File: config.mk
export PLATFORM = ihp-sg13g2
export DESIGN_NAME = cache_mem_arbiter
export DESIGN_NICKNAME = d
export VERILOG_FILES = /design/src/rtl/cache_mem_arbiter_pkg.sv /design/src/rtl/cache_mem_arbiter.sv
export SDC_FILE = /design/constraint.sdc
export NUM_CORES = 1
export LEC_CHECK = 0
export ABC_AREA = 1
export BUFFER_PORTS_ARGS = -buffer_cell sg13g2_buf_2
export CORE_AREA = 18 18 462 465
export DETAILED_ROUTE_END_ITERATION = 10
export DIE_AREA = 0 0 480 483
export GPL_TIMING_DRIVEN = 0
export PLACE_DENSITY = 0.49
export SLEW_MARGIN = 40
export SYNTH_ARGS = -nofsm -noshare
export SYNTH_HDL_FRONTEND = slang
export SYNTH_SLANG_ARGS = --single-unit
File: constraint.sdc
create_clock -name clk -period 1.09 [get_ports clk]
set_input_delay 0.1635 -clock clk [delete_from_list [all_inputs] [get_ports clk]]
set_output_delay 0.1635 -clock clk [all_outputs]
set_load 0.01 [all_outputs]
File: src/rtl/cache_mem_arbiter_pkg.sv
// Shared types for the I/D-cache to physical-memory line arbiter.
// Holds the arbiter FSM states, the latched memory operation and the line-alignment helper.
package cache_mem_arbiter_pkg;

  typedef enum logic [1:0] {
    IDLE    = 2'd0,
    SERVE_I = 2'd1,
    SERVE_D = 2'd2,
    DONE    = 2'd3
  } arb_state_t;

  typedef enum logic {
    ARB_RD = 1'b0,
    ARB_WR = 1'b1
  } arb_op_t;

  localparam int ADDR_W   = 32;
  localparam int OFFSET_W = 5;

  // Physical memory only ever sees line-aligned addresses.
  function automatic logic [ADDR_W-1:0] line_align(input logic [ADDR_W-1:0] addr);
    return {addr[ADDR_W-1:OFFSET_W], {OFFSET_W{1'b0}}};
  endfunction

endpackage

File: src/rtl/cache_mem_arbiter.sv
// Shares one physical-memory line port between the I-cache and D-cache miss ports.
// Data side wins ties unless instruction fetch has been passed over MAX_D_STREAK times in a row.
module cache_mem_arbiter
  import cache_mem_arbiter_pkg::*;
#(
  parameter int LINE_W       = 256,
  parameter int MAX_D_STREAK = 4
) (
  input  logic              clk,
  input  logic              reset,
  input  logic              i_read,
  input  logic [31:0]       i_addr,
  output logic [LINE_W-1:0] i_rdata,
  output logic              i_resp,
  input  logic              d_read,
  input  logic              d_write,
  input  logic [31:0]       d_addr,
  input  logic [LINE_W-1:0] d_wdata,
  output logic [LINE_W-1:0] d_rdata,
  output logic              d_resp,
  output logic              pmem_read,
  output logic              pmem_write,
  output logic [31:0]       pmem_addr,
  output logic [LINE_W-1:0] pmem_wdata,
  input  logic [LINE_W-1:0] pmem_rdata,
  input  logic              pmem_resp
);

  localparam int STREAK_W = $clog2(MAX_D_STREAK + 1);
  localparam logic [STREAK_W-1:0] STREAK_MAX = STREAK_W'(MAX_D_STREAK);
  localparam logic [STREAK_W-1:0] STREAK_ONE = STREAK_W'(1);

  arb_state_t          state, state_next;
  arb_op_t             op_q, op_next;
  logic [STREAK_W-1:0] streak, streak_next;
  logic [31:0]         addr_q, addr_next;
  logic [LINE_W-1:0]   wdata_q, wdata_next;
  logic                d_req;

  assign d_req = d_read | d_write;

  always_ff @(posedge clk or negedge reset) begin
    if (!reset) begin
      state   <= IDLE;
      op_q    <= ARB_RD;
      streak  <= '0;
      addr_q  <= '0;
      wdata_q <= '0;
    end else begin
      state   <= state_next;
      op_q    <= op_next;
      streak  <= streak_next;
      addr_q  <= addr_next;
      wdata_q <= wdata_next;
    end
  end

  always_comb begin
    state_next  = state;
    op_next     = op_q;
    streak_next = streak;
    addr_next   = addr_q;
    wdata_next  = wdata_q;
    pmem_read   = 1'b0;
    pmem_write  = 1'b0;
    pmem_addr   = '0;
    pmem_wdata  = '0;
    i_resp      = 1'b0;
    i_rdata     = '0;
    d_resp      = 1'b0;
    d_rdata     = '0;

    case (state)
      IDLE: begin
        // I is only forced through once D has won STREAK_MAX contested rounds.
        if (d_req && !(i_read && streak == STREAK_MAX)) begin
          state_next = SERVE_D;
          addr_next  = line_align(d_addr);
          op_next    = d_write ? ARB_WR : ARB_RD;
          wdata_next = d_wdata;
          if (!i_read)
            streak_next = '0;
          else if (streak != STREAK_MAX)
            streak_next = streak + STREAK_ONE;
        end else if (i_read) begin
          state_next  = SERVE_I;
          addr_next   = line_align(i_addr);
          op_next     = ARB_RD;
          wdata_next  = '0;
          streak_next = '0;
        end
      end

      SERVE_I: begin
        pmem_read = 1'b1;
        pmem_addr = addr_q;
        if (pmem_resp) begin
          i_resp     = 1'b1;
          i_rdata    = pmem_rdata;
          state_next = DONE;
        end
      end

      SERVE_D: begin
        pmem_read  = (op_q == ARB_RD);
        pmem_write = (op_q == ARB_WR);
        pmem_addr  = addr_q;
        pmem_wdata = wdata_q;
        if (pmem_resp) begin
          d_resp     = 1'b1;
          d_rdata    = pmem_rdata;
          state_next = DONE;
        end
      end

      // Turnaround cycle: a cache still holding its request after resp is not re-granted.
      DONE: state_next = IDLE;

      default: state_next = IDLE;
    endcase
  end

endmodule

==> impl_metrics.py, run 1 <==
metrics = {
    "outcome": {
        "status": "complete, but fails checks",
        "violations": "setup timing",
    },
    "synth": {
        "netlist_top_cells_count": "nor2_1 (576), inv_1 (575), dfrbpq_1 (289)",
        "synth.area.top_cells": "dfrbpq_1 (40%), nor2_1 (12%), buf_16 (9.6%)",
        "ys_types": 20,
        "ys_ff_latch": 289,
        "yosysTopAreaCell": "dfrbpq_1",
        "synth_xor_area_share_pct": 0.0415,
        "ys.flop_type": "dfrbpq_1",
        "syn_avg_cell_area_sq_um": 13.9,
        "synth_mux_area_share_pct": 0,
        "synth_compound_area_share_pct": 6.72,
        "seq_area_frac_synth_pct": 40.5,
        "synth_area_sq_mm": 0.0350,
        "synth_top_area_share_pct": 40.5,
        "syn-instance-count": 2526,
        "yosysMostFrequentCell": "nor2_1",
        "synth_comb_area_leader": "simple AND/OR/NAND/NOR gates",
        "yosysWarnings": 1,
        "yosys.area_share.simple_pct": 30.1,
    },
    "timing": {
        "hold_viol": 0,
        "period_minus_slack_ns": 1.70,
        "whs_ns": 0.0470,
        "rsz0062_at_grt": "true",
        "drv_slew": 0,
        "tns_ns": -454.73,
        "worst_slack_ns": -0.611,
        "period_share_pct": 156,
        "setup_viol": 1136,
        "drv_fanout": 0,
        "clock_skew_ns": 0.00837,
        "fmax_ghz": 0.588,
        "worst_slew_pin_slew_ns": 0.275,
        "relSlewSlack_pct": 89.0,
    },
    "clock_network": {
        "cts-root-buf": "buf_16",
        "clkSlewWorstSetupHoldPaths_ns": 0.03,
        "htree_levels": 3,
        "cts_sinks": 289,
        "cts_buffers": 46,
        "clock_latency_ns": 0.29,
        "cts_tree": "built",
        "cts_buffer_depth": 3,
    },
    "critical_path": {
        "critPathLaunch": "state[1]",
        "worst-setup-path-type": "flop to output pin",
        "end_kind": "output pin",
        "worst_setup_path_start_kind": "flop",
        "r2r-start": "state[1]",
        "critPathMaxFanout": 8,
        "cp.arrival_ns": 1.54,
        "worstPathRequired_ns": 0.93,
    },
    "global_route": {
        "first_global_vias": 23400,
        "grt_pass1_wl_um": 256000,
        "grt_use_total_pct": 10.8,
        "grt_max_degree": 9,
        "grt_remaining_overflow": 0,
        "antenna_found_initial": 14,
    },
    "route": {
        "wl_um": 204000,
        "ant_nets": 0,
        "first_pass_iters": 5,
        "num_vias": 23400,
        "post-route-drc-count": 0,
        "vias_per_cell": 5.27,
        "wl_per_cell_um": 46.0,
        "drt_iter0_drc": 1527,
    },
    "floorplan": {
        "ios": 1386,
        "start_util_pct": 17.7,
        "die_y_um": 483,
        "die_w_um": 480,
        "dieArea_sq_mm": 0.232,
        "core-area_sq_mm": 0.198,
        "well_tap_count": 0,
        "placementRows": 118,
    },
    "min_path": {
        "hold_path_class": "input port to flop",
        "hold_start": "d_wdata[11]",
    },
    "cells_and_area": {
        "fin_cells": 4432,
        "fin_util_pct": 31.9,
        "nNetsFinal": 5009,
        "fillCellCount": 13300,
        "area_delta_synth_final_pct": 80.2,
        "drive_gt1_share_pct": 56.5,
    },
    "run": {
        "cap_viol_max_count": 0,
    },
    "placement": {
        "port_buffers": 1370,
        "place.gp.congestion": 0.663,
        "post-place-cells": 4107,
        "hpwlAfterDp_um": 180000,
    },
    "pwr": {
        "p_leak_nw": 9040,
        "vdd_drop_max_mv": 22.3,
        "finalPower_mw": 69.4,
        "pwr_density_cell_mw_per_mm2": 1100,
    },
}
routing by layer:
| layer | track usage [%] | share of wire (%) | vias up | routed length [um] |
|---|---|---|---|---|
| Metal1 | - | - | 11400 | - |
| Metal2 | 27.0 | 53 | 11200 | 108000 |
| Metal3 | 15.8 | 41 | 708 | 82700 |
| Metal4 | 1.51 | 6.3 | 22 | 12800 |
| Metal5 | 0 | 0.050 | - | 101 |
state kept, by name, indices dropped and copies added (netlist names):
register  cells
addr_q       27
op_q          1
state         2
streak        3
wdata_q     256
kinds of logic after synthesis:
kind of cell	after synthesis
AND/OR/NAND/NOR	1224
buffers and inverters	752
flip-flops	289
AO/OA/AOI/OAI	259
XOR/XNOR	1
other	1
path summary, 6_finish.rpt:
| check | endpoint | slack (ns) | depth (start not counted) |
|---|---|---|---|
| min in group asynchronous | wdata_q[227] | 0.36 | 2 |
| worst min-delay path | wdata_q[11] | 0.05 | 3 |
| max in group asynchronous | wdata_q[124] | -0.23 | 5 |
| worst max-delay path | d_rdata[126] | -0.61 | 13 |
| worst min register to register | addr_q[30] | 0.29 | 2 |
| worst max register to register | addr_q[26] | -0.51 | 13 |
repair_timing:
item,4_1_cts,5_1_grt
resized for setup,402,643
pin swaps,27,53
hold endpoints to repair,114,27
hold buffers,114,27
endpoints found under the setup margin,1272,1291
setup buffers,49,102
layout make-up:
class	instances	area [sq um]	share of cell area, %
timing repair buffer	1866	24600	39.1
sequential	289	14200	22.5
multi-input combinational	1484	14000	22.3
buffer	153	4660	7.39
inverter	582	3230	5.12
clock buffer	50	2270	3.60
tie	5	36.3	0.0576
antenna	2	10.9	0.0173
clock inverter	1	5.44	0.00864
through the flow:
stage,instance area (sq um),setup slack [ns]
finish,63000,-0.611
global route,63000,-0.761
CTS,56500,-0.751
detailed placement,48900,-1.25
global placement,47400,-3.54
floorplan,35000,0.000500
cells in the final DEF, fill, tap and decap left out:
cell,count
buf_4,39
inv_8,4
nand2b_1,1
dlygate4sd3_1,141
nand3_1,59
nor2b_2,5
tielo,5
buf_16,257
dfrbpq_1,287
inv_1,575
o21ai_1,259
inv_2,4
nor2_1,270
nand2_1,144
antennanp,2
nor2_2,513
buf_8,173
nor2b_1,23
buf_1,162
buf_2,1297
xnor2_1,1
dfrbpq_2,2
nand2_2,209
critical path, cell delays in order (launching register included):
cell	delay (ns)
dfrbpq_2	0.20
inv_2	0.03
nor2_2	0.06
inv_2	0.04
buf_8	0.07
nor2_2	0.11
inv_8	0.07
buf_8	0.09
buf_16	0.07
buf_16	0.08
buf_16	0.08
buf_16	0.07
nor2_2	0.14
buf_2	0.14
where the power goes:
group          total, mW  switching [mW]  internal (mW)
Combinational       37.1            17.6           19.5
Clock               10.4            3.73           6.68
Sequential          21.9           0.746           21.2
Total               69.4            22.0           47.4
No activity file was read; power rests on OpenSTA's default activity.
==> run 2: changes to the inputs <==
--- a/config.mk
+++ b/config.mk
@@ -5,13 +5,13 @@
 export SDC_FILE = /design/constraint.sdc
 export NUM_CORES = 1
 export LEC_CHECK = 0
-export ABC_AREA = 1
+export ABC_CLOCK_PERIOD_IN_PS = 1090
 export BUFFER_PORTS_ARGS = -buffer_cell sg13g2_buf_2
-export CORE_AREA = 18 18 462 465
+export CORE_AREA = 18 18 455 458
 export DETAILED_ROUTE_END_ITERATION = 10
-export DIE_AREA = 0 0 480 483
+export DIE_AREA = 0 0 473 476
 export GPL_TIMING_DRIVEN = 0
-export PLACE_DENSITY = 0.49
+export PLACE_DENSITY = 0.47
 export SLEW_MARGIN = 40
 export SYNTH_ARGS = -nofsm -noshare
 export SYNTH_HDL_FRONTEND = slang
==> impl_metrics.py, run 2 <==
metrics = {
    "critical_path": {
        "critPathCapture": "wdata_q[215]",
        "end_kind": "flop",
        "cp.arrival_ns": 1.80,
        "worstPathRequired_ns": 1.26,
        "r2r_setup_slack_ns": -0.53,
        "r2r-start": "state[0]",
        "r2r-end": "wdata_q[215]",
        "worst_setup_path_start_kind": "flop",
        "critPathLaunch": "state[0]",
        "worst-setup-path-type": "flop to flop",
        "critPathMaxFanout": 8,
        "rr_worst_depth": 13,
    },
    "cells_and_area": {
        "layout_common_cells": "buf_2 (1,345), and2_1 (735), inv_1 (286)",
        "nNetsFinal": 4298,
        "reg_top3": "wdata_q x256, addr_q x27, streak x3",
        "area_delta_synth_final_pct": 76.4,
        "final_common_cell": "buf_2",
        "final_cell_area_sq_mm": 0.0526,
        "top_register": "wdata_q",
        "largest_reg_flops": 256,
        "drive_gt1_share_pct": 46.8,
    },
    "route": {
        "num_vias": 21600,
        "drt_iter0_drc": 1806,
        "wl_metal4_um": 15500,
        "post-route-drc-count": 0,
        "wl_metal3_um": 82300,
        "ant_nets": 0,
        "first_pass_iters": 5,
        "wl_per_cell_um": 52.7,
        "wl_um": 196000,
        "wl_metal2_um": 97300,
        "vias_per_cell": 5.80,
    },
    "floorplan": {
        "die_y_um": 476,
        "start_util_pct": 15.6,
        "placementRows": 116,
        "ios": 1386,
        "core-area_sq_mm": 0.191,
        "die_w_um": 473,
        "well_tap_count": 0,
        "dieArea_sq_mm": 0.225,
    },
    "synth": {
        "ys_ff_latch": 289,
        "yosysTopAreaCell": "dfrbpq_1",
        "yosysMostFrequentCell": "and2_1",
        "syn-instance-count": 1913,
        "ys.flop_type": "dfrbpq_1",
        "yosysWarnings": 1,
        "synth_area_sq_mm": 0.0298,
        "netlist_top_cells_count": "and2_1 (772), dfrbpq_1 (289), inv_1 (286)",
        "synth.area.top_cells": "dfrbpq_1 (47%), and2_1 (23%), a22oi_1 (10%)",
        "syn_avg_cell_area_sq_um": 15.6,
        "synth_top_area_share_pct": 47.5,
        "ys_types": 24,
        "seq_area_frac_synth_pct": 47.5,
    },
    "timing": {
        "hold_viol": 0,
        "tns_ns": -486.65,
        "period_share_pct": 149,
        "rsz0062_at_grt": "true",
        "period_minus_slack_ns": 1.62,
        "clock_skew_ns": 0.0209,
        "setup_viol": 1306,
        "worst_slew_pin_slew_ns": 0.446,
        "worst_slack_ns": -0.534,
        "relSlewSlack_pct": 82.2,
        "drv_fanout": 1,
        "drv_slew": 0,
        "fmax_ghz": 0.616,
    },
    "global_route": {
        "grt.metal2_usage_pct": 25.3,
        "use_metal4_pct": 2.19,
        "grt_pass1_wl_um": 244000,
        "antenna_found_initial": 21,
        "grt_use_total_pct": 10.6,
        "grt_use_metal3_pct": 15.8,
        "grt_max_degree": 9,
        "top_usage_layer": "Metal2",
        "first_global_vias": 20900,
        "grt_remaining_overflow": 0,
    },
    "outcome": {
        "violations": "fanout limit, setup timing",
        "status": "complete, but fails checks",
    },
    "clock_network": {
        "cts-root-buf": "buf_16",
        "clkSlewWorstSetupHoldPaths_ns": 0.03,
        "cts_sinks": 289,
        "cts_buffer_depth": 3,
        "clock_latency_ns": 0.29,
        "cts_buffers": 46,
        "cts_tree": "built",
        "htree_levels": 3,
    },
    "pwr": {
        "pwr_density_cell_mw_per_mm2": 1210,
        "p_leak_nw": 9150,
        "vdd_drop_max_mv": 20.9,
    },
    "placement": {
        "port_buffers": 1370,
        "hpwlAfterDp_um": 174000,
        "place_area_sq_mm": 0.0438,
        "place.gp.congestion": 0.786,
    },
    "run": {
        "cap_viol_max_count": 0,
    },
    "min_path": {
        "hold_path_class": "input port to flop",
    },
}
-- run 2: cell count changes after synthesis, sizes merged, moves of 3 or more --
cell	delta
nand2	-348
nand2b	+28
a22oi	+285
nor2	-780
o21ai	-253
nor3	+3
a21oi	+56
inv	-296
nand3	-59
and2	+772
nor2b	-26
-- run 2: final cells by class --
type,instances,area (sq um)
plain buffers,166,3880
diodes,4,21.8
clock buffers,50,2270
flip-flops and latches,289,14200
clock inverters,1,5.44
tie cells,5,36.3
multi-input cells,1167,11200
fillers,13200,139000
repair buffers,1755,19500
inverters,286,1560
-- run 2: through the flow --
step | utilization (%) | total power [mW] | hold WS, ns | setup slack [ns] | cells
after floorplan | - | 35.0 | 0.261 | 0.0344 | 1917
after global placement | 22.1 | 46.8 | 0.287 | -3.59 | 3287
after detailed placement | 22.9 | 48.2 | 0.289 | -1.17 | 3496
after CTS | 25.2 | 60.4 | 0.000489 | -0.695 | 3583
after global routing | 27.5 | 66.6 | 0.0000299 | -0.763 | 3722
final | 27.5 | 63.5 | 0.0740 | -0.534 | 3723
-- run 2: worst min-delay path by stage --
stage,slack [ns],start,end,cells past startpoint
2_1_floorplan,0.26,reset,addr_q[10],0
3_3_place_gp,0.29,wdata_q[62],wdata_q[62],2
3_5_place_dp,0.29,wdata_q[226],wdata_q[226],2
4_1_cts,0.0005,i_addr[29],addr_q[29],3
5_1_grt,0.00003,d_addr[6],addr_q[6],3
6_report,0.07,d_wdata[16],wdata_q[16],3
-- run 2: cell families (layout without fill, tap and decap cells) --
kind of cell    after synthesis  in the layout  synth area share, %
compound gates              348            348                 12.3
buf+inv                     456           2258                 15.2
flops                       289            289                 47.5
mux                           2              2                0.122
other cells                   1              9               0.0243
simple gates                817            817                 24.9
-- run 2: worst max-delay path: stages, from the launching register on --
cell and delay [ns]:
dfrbpq_2 0.20, buf_1 0.09, or2_1 0.14, a221oi_1 0.15, buf_8 0.14, buf_8 0.07
buf_8 0.06, buf_8 0.06, buf_16 0.07, buf_16 0.08, buf_8 0.08, buf_1 0.19
a22oi_1 0.12, inv_1 0.05
-- run 2: timing repair --
item | in CTS | in global routing
gates resized for setup | 264 | 232
pin swaps | 26 | 36
hold buffers | 29 | 104
endpoints found under the setup margin | 1334 | 1340
endpoints found under the hold margin | 29 | 97
setup buffers | 7 | 36
-- run 2: where the power goes --
group	internal (mW)	switching [mW]	total [mW]
Clock	6.67	3.58	10.3
Combinational	15.7	14.9	30.6
Sequential	21.1	1.44	22.6
Total	43.5	20.0	63.5
-- run 2: per-layer routing --
metal,share of wire (%),up-vias
Metal5,0.64,-
Metal1,-,9909
Metal3,42,1018
Metal4,7.9,78
Metal2,50,10600
==> run 3: changes to the inputs <==
--- a/config.mk
+++ b/config.mk
@@ -7,11 +7,13 @@
 export LEC_CHECK = 0
 export ABC_CLOCK_PERIOD_IN_PS = 1090
 export BUFFER_PORTS_ARGS = -buffer_cell sg13g2_buf_2
-export CORE_AREA = 18 18 455 458
+export CELL_PAD_IN_SITES_DETAIL_PLACEMENT = 0
+export CELL_PAD_IN_SITES_GLOBAL_PLACEMENT = 1
+export CORE_AREA = 18 18 462 465
 export DETAILED_ROUTE_END_ITERATION = 10
-export DIE_AREA = 0 0 473 476
+export DIE_AREA = 0 0 480 483
 export GPL_TIMING_DRIVEN = 0
-export PLACE_DENSITY = 0.47
+export PLACE_DENSITY = 0.57
 export SLEW_MARGIN = 40
 export SYNTH_ARGS = -nofsm -noshare
 export SYNTH_HDL_FRONTEND = slang
==> impl_metrics.py, run 3 (synthesis results as in run 2) <==
metrics = {
    "outcome": {
        "status": "complete, but fails checks",
        "violations": "setup timing",
    },
    "cells_and_area": {
        "final_common_cell": "buf_2",
        "largest_reg_flops": 256,
        "reg_top3": "wdata_q x256, addr_q x27, streak x3",
        "n_antenna_cell": 0,
        "fin_util_pct": 26.0,
        "area_delta_synth_final_pct": 72.6,
        "top_register": "wdata_q",
        "multiInputGateArea_sq_mm": 0.0112,
        "nNetsFinal": 4192,
        "regArea_sq_mm": 0.0142,
        "fin_cells": 3613,
        "drive_gt1_share_pct": 48.2,
        "fillCellCount": 13900,
        "layout_common_cells": "buf_2 (1,332), and2_1 (745), inv_1 (286), dfrbpq_1 (286), a22oi_1 (285)",
    },
    "timing": {
        "hold_viol": 0,
        "rsz0062_at_grt": "true",
        "worst_slack_ns": -0.600,
        "drv_slew": 0,
        "period_share_pct": 155,
        "fmax_ghz": 0.592,
        "relSlewSlack_pct": 87.7,
        "worst_slew_pin_slew_ns": 0.308,
        "clock_skew_ns": 0.00408,
        "period_minus_slack_ns": 1.69,
        "setup_viol": 1208,
        "drv_fanout": 0,
        "whs_ns": 0.0649,
    },
    "placement": {
        "place.gp.congestion": 0.641,
        "port_buffers": 1370,
        "hpwlAfterDp_um": 171000,
        "post-place-cells": 3496,
        "pre_cts_slack_ns": -1.23,
    },
    "critical_path": {
        "end_kind": "output pin",
        "critical-path-slowest-cell": "dfrbpq_2",
        "worst-setup-path-type": "flop to output pin",
        "worstPathRequired_ns": 0.93,
        "crit_chain": "buf_1 -> nor2b_2 -> buf_8 -> and2_1 -> buf_8 -> buf_8 -> buf_16 -> buf_16 -> buf_16 -> buf_16 -> and2_2 -> buf_8",
        "crit_family": "buffers and inverters",
        "cp.arrival_ns": 1.53,
        "worst_setup_path_start_kind": "flop",
        "critPathMaxFanout": 8,
        "cp_slowest_stage_delay_ns": 0.20,
        "critical_path_buf_inv_count": 9,
    },
    "clock_network": {
        "cts_tree": "built",
        "htree_levels": 3,
        "cts-root-buf": "buf_16",
        "clkSlewWorstSetupHoldPaths_ns": 0.03,
        "cts_buffers": 46,
        "clock_latency_ns": 0.28,
        "cts_sinks": 289,
        "cts_buffer_depth": 3,
    },
    "route": {
        "num_vias": 20800,
        "wl_um": 193000,
        "wl_metal4_um": 13300,
        "drt_iter0_drc": 1867,
        "first_pass_iters": 5,
        "wl_metal2_um": 101000,
        "wl_per_cell_um": 53.5,
        "vias_per_cell": 5.75,
        "post-route-drc-count": 0,
        "ant_nets": 0,
        "wl_metal3_um": 79000,
    },
    "global_route": {
        "grt_remaining_overflow": 0,
        "grt_pass1_wl_um": 239000,
        "antenna_found_initial": 18,
        "grt_max_degree": 9,
        "grt_use_total_pct": 10.1,
        "first_global_vias": 20300,
    },
    "pwr": {
        "p_leak_nw": 9600,
        "vdd_drop_max_mv": 32.6,
        "finalPower_mw": 63.4,
        "pwr_density_cell_mw_per_mm2": 1230,
    },
    "floorplan": {
        "well_tap_count": 0,
        "die_y_um": 483,
        "dieArea_sq_mm": 0.232,
        "die_w_um": 480,
        "core-area_sq_mm": 0.198,
        "start_util_pct": 15.1,
        "ios": 1386,
        "placementRows": 118,
    },
    "run": {
        "cap_viol_max_count": 0,
    },
    "min_path": {
        "hold_path_class": "input port to flop",
    },
}
[run 3: changes by cell type in the layout (fill, tap and decap cells not counted), moves of 4 or more]
| cell | previous run | this run |
|---|---|---|
| and2_2 | 37 | 27 |
| and2_1 | 735 | 745 |
| buf_2 | 1345 | 1332 |
| dlygate4sd3_1 | 133 | 17 |
| antennanp | 4 | 0 |
| buf_16 | 114 | 128 |
| buf_8 | 180 | 193 |
[run 3: worst reg2reg max path, stage by stage, from the launching register on]
cell and delay, ns:
dfrbpq_2 0.19, buf_8 0.08, or2_1 0.13, a221oi_1 0.16
buf_8 0.15, buf_16 0.08, buf_2 0.18, buf_8 0.12
buf_1 0.18, a22oi_1 0.13, inv_1 0.04
[run 3: worst paths after layout]
path	start	slack (ns)	depth (start not counted)	endpoint
max	state[0]	-0.60	12	d_rdata[230]
min	i_addr[10]	0.06	3	addr_q[10]
max reg2reg	state[1]	-0.47	10	wdata_q[215]
min reg2reg	wdata_q[211]	0.30	2	wdata_q[211]
max in group asynchronous	reset	-0.46	6	wdata_q[243]
min in group asynchronous	reset	0.48	2	wdata_q[237]
[run 3: layer usage]
metal	global-route usage [%]	vias to the layer above	share of wire, %
Metal1	-	9708	-
Metal2	25.4	10200	52
Metal3	14.6	821	41
Metal4	1.76	79	6.9
Metal5	0	-	0.14
[run 3: final cells by class]
type,instances,area share [%]
plain buffers,166,8.12
clock buffers,50,4.41
clock inverters,1,0.0106
inverters,286,3.03
multi-input cells,1167,21.7
flip-flops and latches,289,27.5
tie cells,5,0.0705
repair buffers,1649,35.1
[run 3: through the flow]
step	cell area, sq um	TNS (ns)
floorplan	29900	0
global placement	42300	-1215.95
detailed placement	43800	-786.86
global route	51500	-632.77
finish	51500	-441.75
CTS	48200	-577.95
[run 3: power by group]
group | switching, mW | total, mW | internal, mW
sequential | 1.44 | 22.6 | 21.1
clock | 3.58 | 10.3 | 6.68
combinational | 14.7 | 30.5 | 15.8
total | 19.7 | 63.4 | 43.7
[run 3: what timing repair did]
item | in CTS | in global routing
gates resized for setup | 278 | 250
endpoints found under the hold margin | 17 | 0
endpoints found under the setup margin | 1216 | 1254
hold buffers | 17 | 0
pin swaps | 27 | 46
setup buffers | 5 | 48
